`src/rtl/mips_pkg.sv`:
```
// Shared definitions for the multicycle MIPS datapath stages.
package mips_pkg;

    // Sequencer stage code on which the memory-access stage runs
    localparam logic [2:0] STAGE_MEM = 3'd3;

    // Memory-access stage controller states
    typedef enum logic [1:0] {
        ST_IDLE = 2'd0,
        ST_REQ  = 2'd1,
        ST_DONE = 2'd2
    } mem_state_e;

endpackage

```
`src/rtl/mem_access_stage.sv`:
```
// Multicycle MIPS MEM stage: performs LW/SW over a req/ack data-memory
// port, resolves BEQ/BNE, presents write-back data and pulses stage_done
// once per started instruction.
module mem_access_stage
    import mips_pkg::*;
#(
    parameter logic [2:0]  MEM_STAGE = STAGE_MEM,
    parameter int unsigned TIMEOUT   = 16
)(
    input  logic        clock,
    input  logic        reset_n,
    input  logic [2:0]  stage,
    input  logic [31:0] alu_result,
    input  logic [31:0] store_data,
    input  logic        alu_zero,
    input  logic [31:0] branch_target,
    input  logic        mem_read,
    input  logic        mem_write,
    input  logic        branch,
    input  logic        bne,
    output logic        dmem_req,
    output logic        dmem_we,
    output logic [31:0] dmem_addr,
    output logic [31:0] dmem_wdata,
    input  logic [31:0] dmem_rdata,
    input  logic        dmem_ack,
    output logic [31:0] wb_data,
    output logic        pc_src,
    output logic [31:0] pc_target,
    output logic        fault,
    output logic        stage_done
);

    localparam int unsigned    CW       = (TIMEOUT > 2) ? $clog2(TIMEOUT) : 1;
    localparam logic [CW-1:0]  CNT_LAST = CW'(TIMEOUT - 1);

    mem_state_e    state_q, state_d;
    logic [CW-1:0] cnt_q, cnt_d;
    logic          req_q, req_d;
    logic          we_q, we_d;
    logic [31:0]   addr_q, addr_d;
    logic [31:0]   wdata_q, wdata_d;
    logic [31:0]   wb_q, wb_d;
    logic          pc_src_q, pc_src_d;
    logic [31:0]   pc_target_q, pc_target_d;
    logic          fault_q, fault_d;
    logic          done_q, done_d;

    logic          is_mem;
    logic          bad_op;

    // Decode the instruction class presented at start
    always_comb begin
        is_mem = mem_read | mem_write;
        bad_op = (mem_read & mem_write) | (is_mem & (alu_result[1:0] != 2'b00));
    end

    // Next-state and registered-output computation for the controller
    always_comb begin
        state_d     = state_q;
        cnt_d       = cnt_q;
        req_d       = req_q;
        we_d        = we_q;
        addr_d      = addr_q;
        wdata_d     = wdata_q;
        wb_d        = wb_q;
        pc_src_d    = pc_src_q;
        pc_target_d = pc_target_q;
        fault_d     = fault_q;
        done_d      = 1'b0;

        case (state_q)
            ST_IDLE: begin
                if (stage == MEM_STAGE) begin
                    addr_d      = {alu_result[31:2], 2'b00};
                    wdata_d     = store_data;
                    pc_target_d = branch_target;
                    pc_src_d    = branch & (alu_zero ^ bne);
                    fault_d     = 1'b0;
                    cnt_d       = '0;
                    if (bad_op) begin
                        // Illegal or misaligned access: report and skip the bus
                        fault_d = 1'b1;
                        state_d = ST_DONE;
                        done_d  = 1'b1;
                    end else if (is_mem) begin
                        req_d   = 1'b1;
                        we_d    = mem_write;
                        state_d = ST_REQ;
                    end else begin
                        wb_d    = alu_result;
                        state_d = ST_DONE;
                        done_d  = 1'b1;
                    end
                end
            end
            ST_REQ: begin
                if (dmem_ack) begin
                    // Ack wins over timeout even on the last allowed cycle
                    req_d = 1'b0;
                    we_d  = 1'b0;
                    if (!we_q) begin
                        wb_d = dmem_rdata;
                    end
                    state_d = ST_DONE;
                    done_d  = 1'b1;
                end else if (cnt_q == CNT_LAST) begin
                    req_d   = 1'b0;
                    we_d    = 1'b0;
                    fault_d = 1'b1;
                    state_d = ST_DONE;
                    done_d  = 1'b1;
                end else begin
                    cnt_d = cnt_q + CW'(1);
                end
            end
            ST_DONE: begin
                // Hold here while the sequencer still shows our stage
                if (stage != MEM_STAGE) begin
                    state_d = ST_IDLE;
                end
            end
            default: begin
                state_d = ST_IDLE;
            end
        endcase
    end

    // State and output registers, cleared asynchronously by reset_n
    always_ff @(posedge clock or negedge reset_n) begin
        if (!reset_n) begin
            state_q     <= ST_IDLE;
            cnt_q       <= '0;
            req_q       <= 1'b0;
            we_q        <= 1'b0;
            addr_q      <= '0;
            wdata_q     <= '0;
            wb_q        <= '0;
            pc_src_q    <= 1'b0;
            pc_target_q <= '0;
            fault_q     <= 1'b0;
            done_q      <= 1'b0;
        end else begin
            state_q     <= state_d;
            cnt_q       <= cnt_d;
            req_q       <= req_d;
            we_q        <= we_d;
            addr_q      <= addr_d;
            wdata_q     <= wdata_d;
            wb_q        <= wb_d;
            pc_src_q    <= pc_src_d;
            pc_target_q <= pc_target_d;
            fault_q     <= fault_d;
            done_q      <= done_d;
        end
    end

    assign dmem_req   = req_q;
    assign dmem_we    = we_q;
    assign dmem_addr  = addr_q;
    assign dmem_wdata = wdata_q;
    assign wb_data    = wb_q;
    assign pc_src     = pc_src_q;
    assign pc_target  = pc_target_q;
    assign fault      = fault_q;
    assign stage_done = done_q;

endmodule

```
`config.mk`:
```
export PLATFORM = asap7
export DESIGN_NAME = mem_access_stage
export DESIGN_NICKNAME = d
export VERILOG_FILES = /design/src/rtl/mips_pkg.sv /design/src/rtl/mem_access_stage.sv
export SDC_FILE = /design/constraint.sdc
export NUM_CORES = 1
export LEC_CHECK = 0
export ABC_AREA = 1
export BUFFER_PORTS_ARGS = -buffer_cell BUFx4_ASAP7_75t_R
export CORE_UTILIZATION = 51
export CORNER = BC
export DETAILED_ROUTE_END_ITERATION = 8
export PLACE_DENSITY_LB_ADDON = 0.3
export RECOVER_POWER = 25
export SETUP_SLACK_MARGIN = 50.0
export SYNTH_ARGS = -nofsm -noshare
export SYNTH_HDL_FRONTEND = slang
export SYNTH_SLANG_ARGS = --single-unit
```
`constraint.sdc`:
```
# times in ps, capacitances in fF
create_clock -name clock -period 260 [get_ports clock]
set_input_delay 26 -clock clock [delete_from_list [all_inputs] [get_ports clock]]
set_output_delay 26 -clock clock [all_outputs]
set_load 1 [all_outputs]
```
Word-level counts from Yosys, hierarchy flattened:

Cells that the tools add are included.

* add/subtract/negate cells: 1
* equality and inequality tests: 16
* muxes and demuxes: 38
* bitwise operators: 6
* reductions and logical operators: 9

Operators by type and width (number)
* $mux W32: 5
* $pmux W32 S2: 1
* $ne A2 B2 Y1 const B: 10
* $mux W1: 17
* $mux W2: 6
* $mux W4: 3
* $pmux W1 S2: 4
* $pmux W4 S2: 1
* $reduce_and A4 Y1: 2
* $pmux W2 S3: 1
* $reduce_and A6 Y1: 1
* $reduce_and A5 Y1: 1
* $add A4 B1 Y4 const B: 1
* $eq A4 B4 Y1 const B: 1
* $reduce_bool A2 Y1: 2
* $and A1 B1 Y1: 3
* $eq A3 B2 Y1 const B: 1
* $ne A3 B2 Y1 const B: 1
* $ne A3 B3 Y1 const B: 1
* $reduce_and A3 Y1: 1
* $eq A2 B1 Y1 const B: 1
* $eq A2 B2 Y1 const B: 1
* $logic_not A2 Y1: 1
* $or A1 B1 Y1: 2
* 2 further kinds: 2

* bits in registers: 137
* output and inout bits: 133

Longest topological paths before layout:

Gate-level depths: netlist (run 1).

* depth after elaboration: 6
* mapped depth: 8
* mapped depth without buffers: 7

Worst setup path before layout (run 1):

No wires, ideal clock.

* path type: reg2reg
* start: register state_q[0]
* end: register wb_q[24] (netlist: wb_data[24])
* library setup time: 15.1 ps
* arrival: 181.2 ps
* data required time: 244.9 ps
* slack: 63.7 ps
* stages on the path, launching flop included: 9
* path buffers: 1
* clock period less this slack: 196.3 ps
* path through: DFFASRHQNx1 -> INVx2 -> NAND2x2 -> INVx2 -> AOI21x1 -> NAND2x2 -> BUFx6f -> NOR2x1 -> AOI21x1

* longest elaborated chain between the ends: 3
* elaborated cells on any way between the ends: 10

Ends and longest elaborated chain
* start, declared: RTL line mem_access_stage.sv:37 `mem_state_e state_q, state_d;`
* start signal, assigned: RTL line mem_access_stage.sv:144 `state_q <= state_d;`
* $eq A2 B1 Y1 / $logic_not A2 Y1 (equally long branches): RTL line mem_access_stage.sv:72 `case (state_q)`
* $ne A2 B2 Y1 (no line) / $reduce_bool A2 Y1 (equally long branches)
* $reduce_and A6 Y1 (no line)
* end signal, assigned: RTL line mem_access_stage.sv:150 `wb_q <= wb_d;`
* end, declared: RTL line mem_access_stage.sv:43 `logic [31:0] wb_q, wb_d;`

Parallel ways exist; a longest one is shown, timed or not.
A chain may end at the register's enable or synchronous reset.

Worst setup path after layout (run 1):

* start: register state_q[0]
* end: register fault_q (netlist: fault)

* longest elaborated chain between the ends: 3
* elaborated cells on any way between the ends: 8

Ends and longest elaborated chain
* $eq A2 B1 Y1 / $logic_not A2 Y1 (equally long branches): RTL line mem_access_stage.sv:72
* $ne A2 B2 Y1 (no line) / $reduce_bool A2 Y1 (equally long branches)
* $reduce_and A4 Y1 (no line)
* end signal, assigned: RTL line mem_access_stage.sv:153 `fault_q <= fault_d;`
* end, declared: RTL line mem_access_stage.sv:46 `logic fault_q, fault_d;`

Parallel ways exist; a longest one is shown, timed or not.

==> summary.txt, run 1 <==
Global route
  – Total GRT Usage: 13.18%
  – Largest net degree at the start of global routing: 59
  – Grt ovf: 0
  – Global-route wire length before repair: 4150 µm
  – Vias in the first global route: 8387

Routing
  – Post-route ant nets: 0
  – Total number of vias: 8587
  – # DRC: 0
  – 1st-pass router iterations: 3
  – Final wirelength: 2650 µm
  – Via/cell ratio: 6.018
  – DR WL/cell: 1.857 µm
  – DRT iter0 DRCs: 233

Logic synthesis
  – Most common cell in the synthesized netlist: INVx1
  – Yosys reg bits: 137
  – Synth Area per Inst: 0.1379 µm²
  – Synth area leader: DFFASRHQNx1
  – Commonest cells in the netlist: INVx1, DFFASRHQNx1, NOR2x1, AO21x1, AOI21x1
  – Sequential-to-total area share from yosys stat: 54.04%
  – Synth top area cells: DFFASRHQNx1, NOR2x1, AO21x1, INVx1, AOI21x1
  – Netlist cell types: 22
  – Top cell type's share of synthesized area: 54.04%
  – Synth Instances: 697
  – Mapped Area: 96.11 µm²
  – Primary FF master, synth: DFFASRHQNx1
  – Warnings, synthesis: 1
  – Async S/R FF share, synth: 100.0%

Timing
  – Skew final: 4.949 ps
  – Max-Slew Margin vs Limit: 37.76%
  – Worst hold slack: 2.827 ps
  – Max Fclk: 4814 MHz
  – Minimum clock period: 207.7 ps
  – Fin Setup TNS: 0 ps
  – Unrepaired setup endpoints after global routing: no
  – Max-slew violation count: 0
  – Final Hold Viols: 0
  – Setup ws final: 52.25 ps
  – Endpoints failing setup: 0
  – Tightest Pin Transition: 199.2 ps
  – Fin crit share: 79.90%

Setup path
  – Crit-path max cell delay: 55 ps
  – Crit. End Element: flip-flop
  – Crit path buffers/inverters: 2
  – WP data arrival: 257 ps
  – Most frequent cell on the critical path: BUFx6f
  – CP top delay family: flip-flops
  – CP Class: flip-flop to flip-flop
  – CP required: 309 ps
  – Worst-path cell chain: NAND2x2, NOR2x2, BUFx6f, BUFx6f, OA21x2, AOI21x1
  – Critical path launch point type: flip-flop
  – CP max FO: 36
  – Slowest cell on the critical path: DFFASRHQNx1

Clock tree
  – CTS Buffer Depth: 2
  – CTS root buffer: BUFx4
  – Worst-path clk slew: 14 ps
  – CTS tree: built
  – Clock Latency Late Sink: 63 ps
  – CTS buffer count: 17
  – Sink Count: 137
  – H-Tree Depth: 4

Floorplan
  – Core region area: 184.4 µm²
  – Die W: 15.73 µm
  – Die height: 15.73 µm
  – I/O pins: 272
  – Initial Utilization: 52.11%
  – Row count: 50
  – DIE AREA: 247.3 µm²

Pwr
  – Internal power: 2.202 mW
  – PnR Total Power: 3.215 mW
  – Leakage: 77.49 nW
  – Highest ir drop seen on vdd: 6242 µV
  – Net switching power: 1.013 mW
  – Reg power frac: 38.8%
  – Net Sw Frac: 31.51%
  – Clock power share: 23.9%
  – Logic pwr share: 37.3%
  – Pwr Density: 21140 nW/µm²

Placed design
  – Post-DP Area: 131.4 µm²
  – Port bufs: 269
  – Post-DP HPWL: 1751 µm
  – Pre-CTS setup slack: 50.80 ps
  – Dpl cells: 1182
  – GP Congestion: 0.5728

Layout
  – Ant diodes: 0
  – Final core area utilization: 82.47%
  – Post-route cell area: 152.1 µm²
  – Non-filler cells, final: 1427
  – Final net count: 1454
  – P&R area growth vs syn: 58.27%
  – Fill cell count: 746
  – Share of cells above drive strength 1: 41.22%

Flow run
  – Max Cap Violations: 0

Min path
  – HP Class: input pin to flip-flop

Status
  – Outcome: finished clean
-- final cells by class --
| cell class | count | area [µm²] | area share (%) |
|---|---|---|---|
| Timing Repair Buffer | 501 | 45.23 | 29.73 |
| Sequential cell | 137 | 51.93 | 34.14 |
| Tie cell | 139 | 6.080 | 3.997 |
| Clock inverter | 12 | 1.327 | 0.8722 |
| Inverter | 149 | 6.546 | 4.304 |
| Clock buffer | 19 | 3.616 | 2.377 |
| Multi-Input combinational cell | 370 | 34.47 | 22.66 |
| Tap cell | 100 | 2.916 | 1.917 |
-- flip-flops by register name, summed over array words and instances (netlist names), 2 cells and up --
register and flops:
dmem_wdata 32, pc_target 32, cnt_q 4, wb_data 32, dmem_addr 30, state_q 2
-- power groups by stage --
stage	clock network, mW	logic, mW	registers, mW
2_1_floorplan	0	0.543	1.23
3_3_place_gp	0	1.10	1.25
3_5_place_dp	0	1.11	1.26
4_1_cts	0.770	1.18	1.24
5_1_grt	0.797	1.25	1.26
6_report	0.768	1.20	1.25
-- logic make-up after synthesis --
family	count (synthesis)	share of synthesized area, %
other cells	2	0.09102
flops	137	54.04
compound gates	180	17.95
simple gates	189	17.69
xor+xnor	1	0.1669
buf+inv	188	10.07
-- cells in the final DEF, fill, tap and decap left out, types with 3 or more instances in the layout --
cell and instances:
AND2x2 3, AND3x1 31, AO21x1 127, AOI21x1 37, BUFx10 17, BUFx2 205
BUFx3 22, BUFx4 269, BUFx6f 6, DFFASRHQNx1 137, INVx1 147, INVx4 6
INVx5 4, NAND2x1 9, NAND2x2 3, NAND3x1 3, NOR2x1 136, OA21x2 5
OAI21x1 10, TIEHIx1 137
-- per-layer routing --
metal / vias to the layer above / track usage, % / routed length [µm]
M5: 0 / 4.829 / 161
M7: - / 0 / 0
M1: 3226 / - / -
M4: 172 / 5.253 / 357
M6: 0 / 0 / 0
M3: 728 / 27.99 / 1358
M2: 4461 / 26.50 / 773
-- worst min-delay path, delay by kind of cell --
kind,cells,cell delay [ps]
AOI/OAI and AO/OA,2,13
buffers and inverters,2,23
and+or+nand+nor,2,16
-- final timing paths --
path	startpoint	endpoint	slack [ps]	depth (start not counted)
setup reg to reg	state_q[0]$_DFFE_PN0P_	fault$_DFFE_PN0P_	52	6
hold reg to reg	wb_data[10]$_DFFE_PN0P_	wb_data[10]$_DFFE_PN0P_	40	1
hold / removal	alu_result[0]	state_q[0]$_DFFE_PN0P_	3	6
setup / recovery	state_q[0]$_DFFE_PN0P_	fault$_DFFE_PN0P_	52	6
min in group asynchronous	reset_n	wb_data[0]$_DFFE_PN0P_	17	3
max in group asynchronous	reset_n	pc_target[27]$_DFFE_PN0P_	114	4
-- timing repair --
action | 4_1_cts | 5_1_grt
endpoints found under the setup margin | 32 | 50
gates cloned | 0 | 0
hold buffers | 199 | 1
pin swaps | 0 | 1
gates resized for setup | 2 | 0
endpoints found under the hold margin | 188 | 1
setup buffers | 2 | 12
Power figures use the tool's default switching activity.
==> run 2, diff against run 1 <==
--- a/config.mk
+++ b/config.mk
@@ -7,7 +7,7 @@
 export LEC_CHECK = 0
 export ABC_AREA = 1
 export BUFFER_PORTS_ARGS = -buffer_cell BUFx4_ASAP7_75t_R
-export CORE_UTILIZATION = 51
+export CORE_UTILIZATION = 46
 export CORNER = BC
 export DETAILED_ROUTE_END_ITERATION = 8
 export PLACE_DENSITY_LB_ADDON = 0.3
==> constraint.sdc (replaced) <==
# times in ps, capacitances in fF
create_clock -name clock -period 190 [get_ports clock]
set_input_delay 19 -clock clock [delete_from_list [all_inputs] [get_ports clock]]
set_output_delay 19 -clock clock [all_outputs]
set_load 1 [all_outputs]
==> summary.txt, run 2 (synthesized netlist as in run 1, its figures left out) <==
Routing
  – DR WL/cell: 2.513 µm (+35%)
  – Via/cell ratio: 6.525 (+8.4%)
  – 1st-pass router iterations: 4 (+1)
  – # DRC: 0 (unchanged)
  – Total number of vias: 11390 (+33%)
  – Final wirelength: 4387 µm (+66%)
  – Post-route ant nets: 0 (unchanged)
  – DRT iter0 DRCs: 228 (-2.1%)

Timing
  – Skew final: 4.267 ps (-0.6821 ps)
  – Setup ws final: -12.52 ps (-64.77 ps)
  – Fin Setup TNS: -187.4 ps (-187.4 ps)
  – Unrepaired setup endpoints after global routing: yes
  – Final Hold Viols: 0 (unchanged)
  – Minimum clock period: 202.5 ps (-5.227 ps)
  – Tightest Pin Transition: 180.0 ps (-19.19 ps)
  – Max Fclk: 4938 MHz (+2.6%)
  – Max-Slew Margin vs Limit: 43.75% (+6.0 points)
  – Endpoints failing setup: 47 (+47)
  – Max-slew violation count: 0 (unchanged)
  – Fin crit share: 106.6% (+27 points)

Setup path
  – CP required: 237 ps (-72 ps)
  – Critical path launch point type: flip-flop
  – WP data arrival: 250 ps (-7 ps)
  – Crit. End Element: flip-flop
  – CP Class: flip-flop to flip-flop
  – CP max FO: 34 (-5.6%)
  – R2R cell count: 7 (+1)

Global route
  – Largest net degree at the start of global routing: 47 (-20%)
  – Vias in the first global route: 10460 (+25%)
  – Total GRT Usage: 17.07% (+3.9 points)
  – Global-route wire length before repair: 5660 µm (+36%)
  – Grt ovf: 0 (unchanged)

Pwr
  – Clock power share: 19.4% (-4.5 points)
  – Net switching power: 1.848 mW (+82%)
  – Logic pwr share: 50.5% (+13 points)
  – Pwr Density: 28950 nW/µm² (+37%)
  – Net Sw Frac: 33.11% (+1.6 points)
  – Leakage: 114.3 nW (+47%)
  – Highest ir drop seen on vdd: 12750 µV (+100%)
  – Internal power: 3.733 mW (+70%)
  – Reg power frac: 30.1% (-8.7 points)

Placed design
  – GP Congestion: 0.5549 (-3.1%)
  – Post-DP HPWL: 1863 µm (+6.4%)
  – Pre-CTS setup slack: 0.4336 ps (-50.37 ps)
  – Port bufs: 269 (unchanged)

Layout
  – Area of the multi-input gates: 42.11 µm² (+22%)
  – Most common cell after layout, fill and taps aside: BUFx2
  – Sequential Area: 51.93 µm² (unchanged)
  – Most frequent cells in the layout: BUFx2, BUFx3, BUFx4
  – P&R area growth vs syn: 100.6%
  – Final net count: 1768 (+22%)
  – Fill cell count: 460 (-38%)
  – Ant diodes: 0 (unchanged)
  – Share of cells above drive strength 1: 60.55% (+19 points)

Clock tree
  – H-Tree Depth: 4 (unchanged)
  – Worst-path clk slew: 15 ps (about the same)
  – Clock Latency Late Sink: 62 ps (about the same)
  – CTS Buffer Depth: 2 (unchanged)
  – Sink Count: 137 (unchanged)
  – CTS root buffer: BUFx4
  – CTS tree: built
  – CTS buffer count: 17 (unchanged)

Floorplan
  – DIE AREA: 270.7 µm² (+9.5%)
  – I/O pins: 272 (unchanged)
  – Initial Utilization: 46.58% (-5.5 points)
  – Die W: 16.45 µm (+4.6%)
  – Die height: 16.45 µm (+4.6%)
  – Core region area: 206.3 µm² (+12%)
  – Row count: 53 (+6.0%)

Flow run
  – Max Cap Violations: 0 (unchanged)

Min path
  – Hold path cells: 4 (-2)
  – HP Class: input pin to flip-flop

Status
  – Failing checks: setup timing
  – Outcome: finished, violations left
## run 2: cell types whose count changed in the layout (fill, tap and decap cells not counted), moves of 96 or more
cell    before  now
BUFx2      205  301
BUFx3       22  191
BUFx4      269  145
BUFx4f       0  130
NOR2x1     136   12
NOR2x2       1  125
## run 2: final timing paths
path / startpoint / to / slack [ps]
max: state_q[1]$_DFFE_PN0P_ / wb_data[10]$_DFFE_PN0P_ / -13
min: store_data[8] / dmem_wdata[8]$_DFFE_PN0P_ / 0.3
max reg2reg: state_q[1]$_DFFE_PN0P_ / wb_data[10]$_DFFE_PN0P_ / -13
min reg2reg: cnt_q[2]$_DFFE_PN0P_ / cnt_q[2]$_DFFE_PN0P_ / 40
max in group asynchronous: reset_n / dmem_wdata[12]$_DFFE_PN0P_ / 112
min in group asynchronous: reset_n / wb_data[30]$_DFFE_PN0P_ / 3
## run 2: stage by stage
step	utilization (%)	power [mW]	instances	instance area (µm²)	hold slack, ps
final	93.44	5.581	1746	192.8	0.3355
after global routing	93.44	5.684	1746	192.8	-1.170
after CTS	89.64	5.167	1665	184.9	-0.5734
after detailed placement	68.17	3.428	1216	140.7	36.96
after global placement	68.17	3.404	1216	140.7	36.61
after floorplan	-	2.604	834	109.7	2.097
## run 2: layout make-up
class                           count  area share (%)
Timing Repair Buffer              814           40.54
Inverter                          149           3.471
Clock buffer                       20           2.027
Tap cell                          106           1.603
Sequential cell                   137           26.94
Tie cell                          139           3.154
Clock inverter                     10          0.4311
Multi-Input combinational cell    371           21.84
## run 2: timing repair
action,in CTS,in global routing
endpoints found under the hold margin,177,16
hold buffers,278,16
setup buffers,125,64
gates cloned,16,1
pin swaps,11,22
endpoints found under the setup margin,268,268
gates resized for setup,221,26
## run 2: power groups by stage
| stage | Clock, mW | Combinational, mW | Sequential, mW |
|---|---|---|---|
| floorplan | 0 | 0.849 | 1.76 |
| global placement | 0 | 1.62 | 1.78 |
| detailed placement | 0 | 1.64 | 1.79 |
| CTS | 1.06 | 2.45 | 1.65 |
| global route | 1.11 | 2.89 | 1.69 |
| finish | 1.08 | 2.82 | 1.68 |
## run 2: routing by layer
metal	up-vias	global-route usage, %	wire length, µm
M7	-	0	2
M5	2	5.966	264
M2	5969	32.03	1110
M4	266	5.547	603
M1	3853	-	-
M3	1300	39.35	2407
M6	2	0	0
## run 2: worst max-delay path, cell delays in order (launching register included)
cell and delay (ps):
DFFASRHQNx1 53, BUFx3 21, NAND2x2 11, BUFx3 16, BUFx12f 15, AO21x1 25, NOR2x1 13, AOI21x1 12
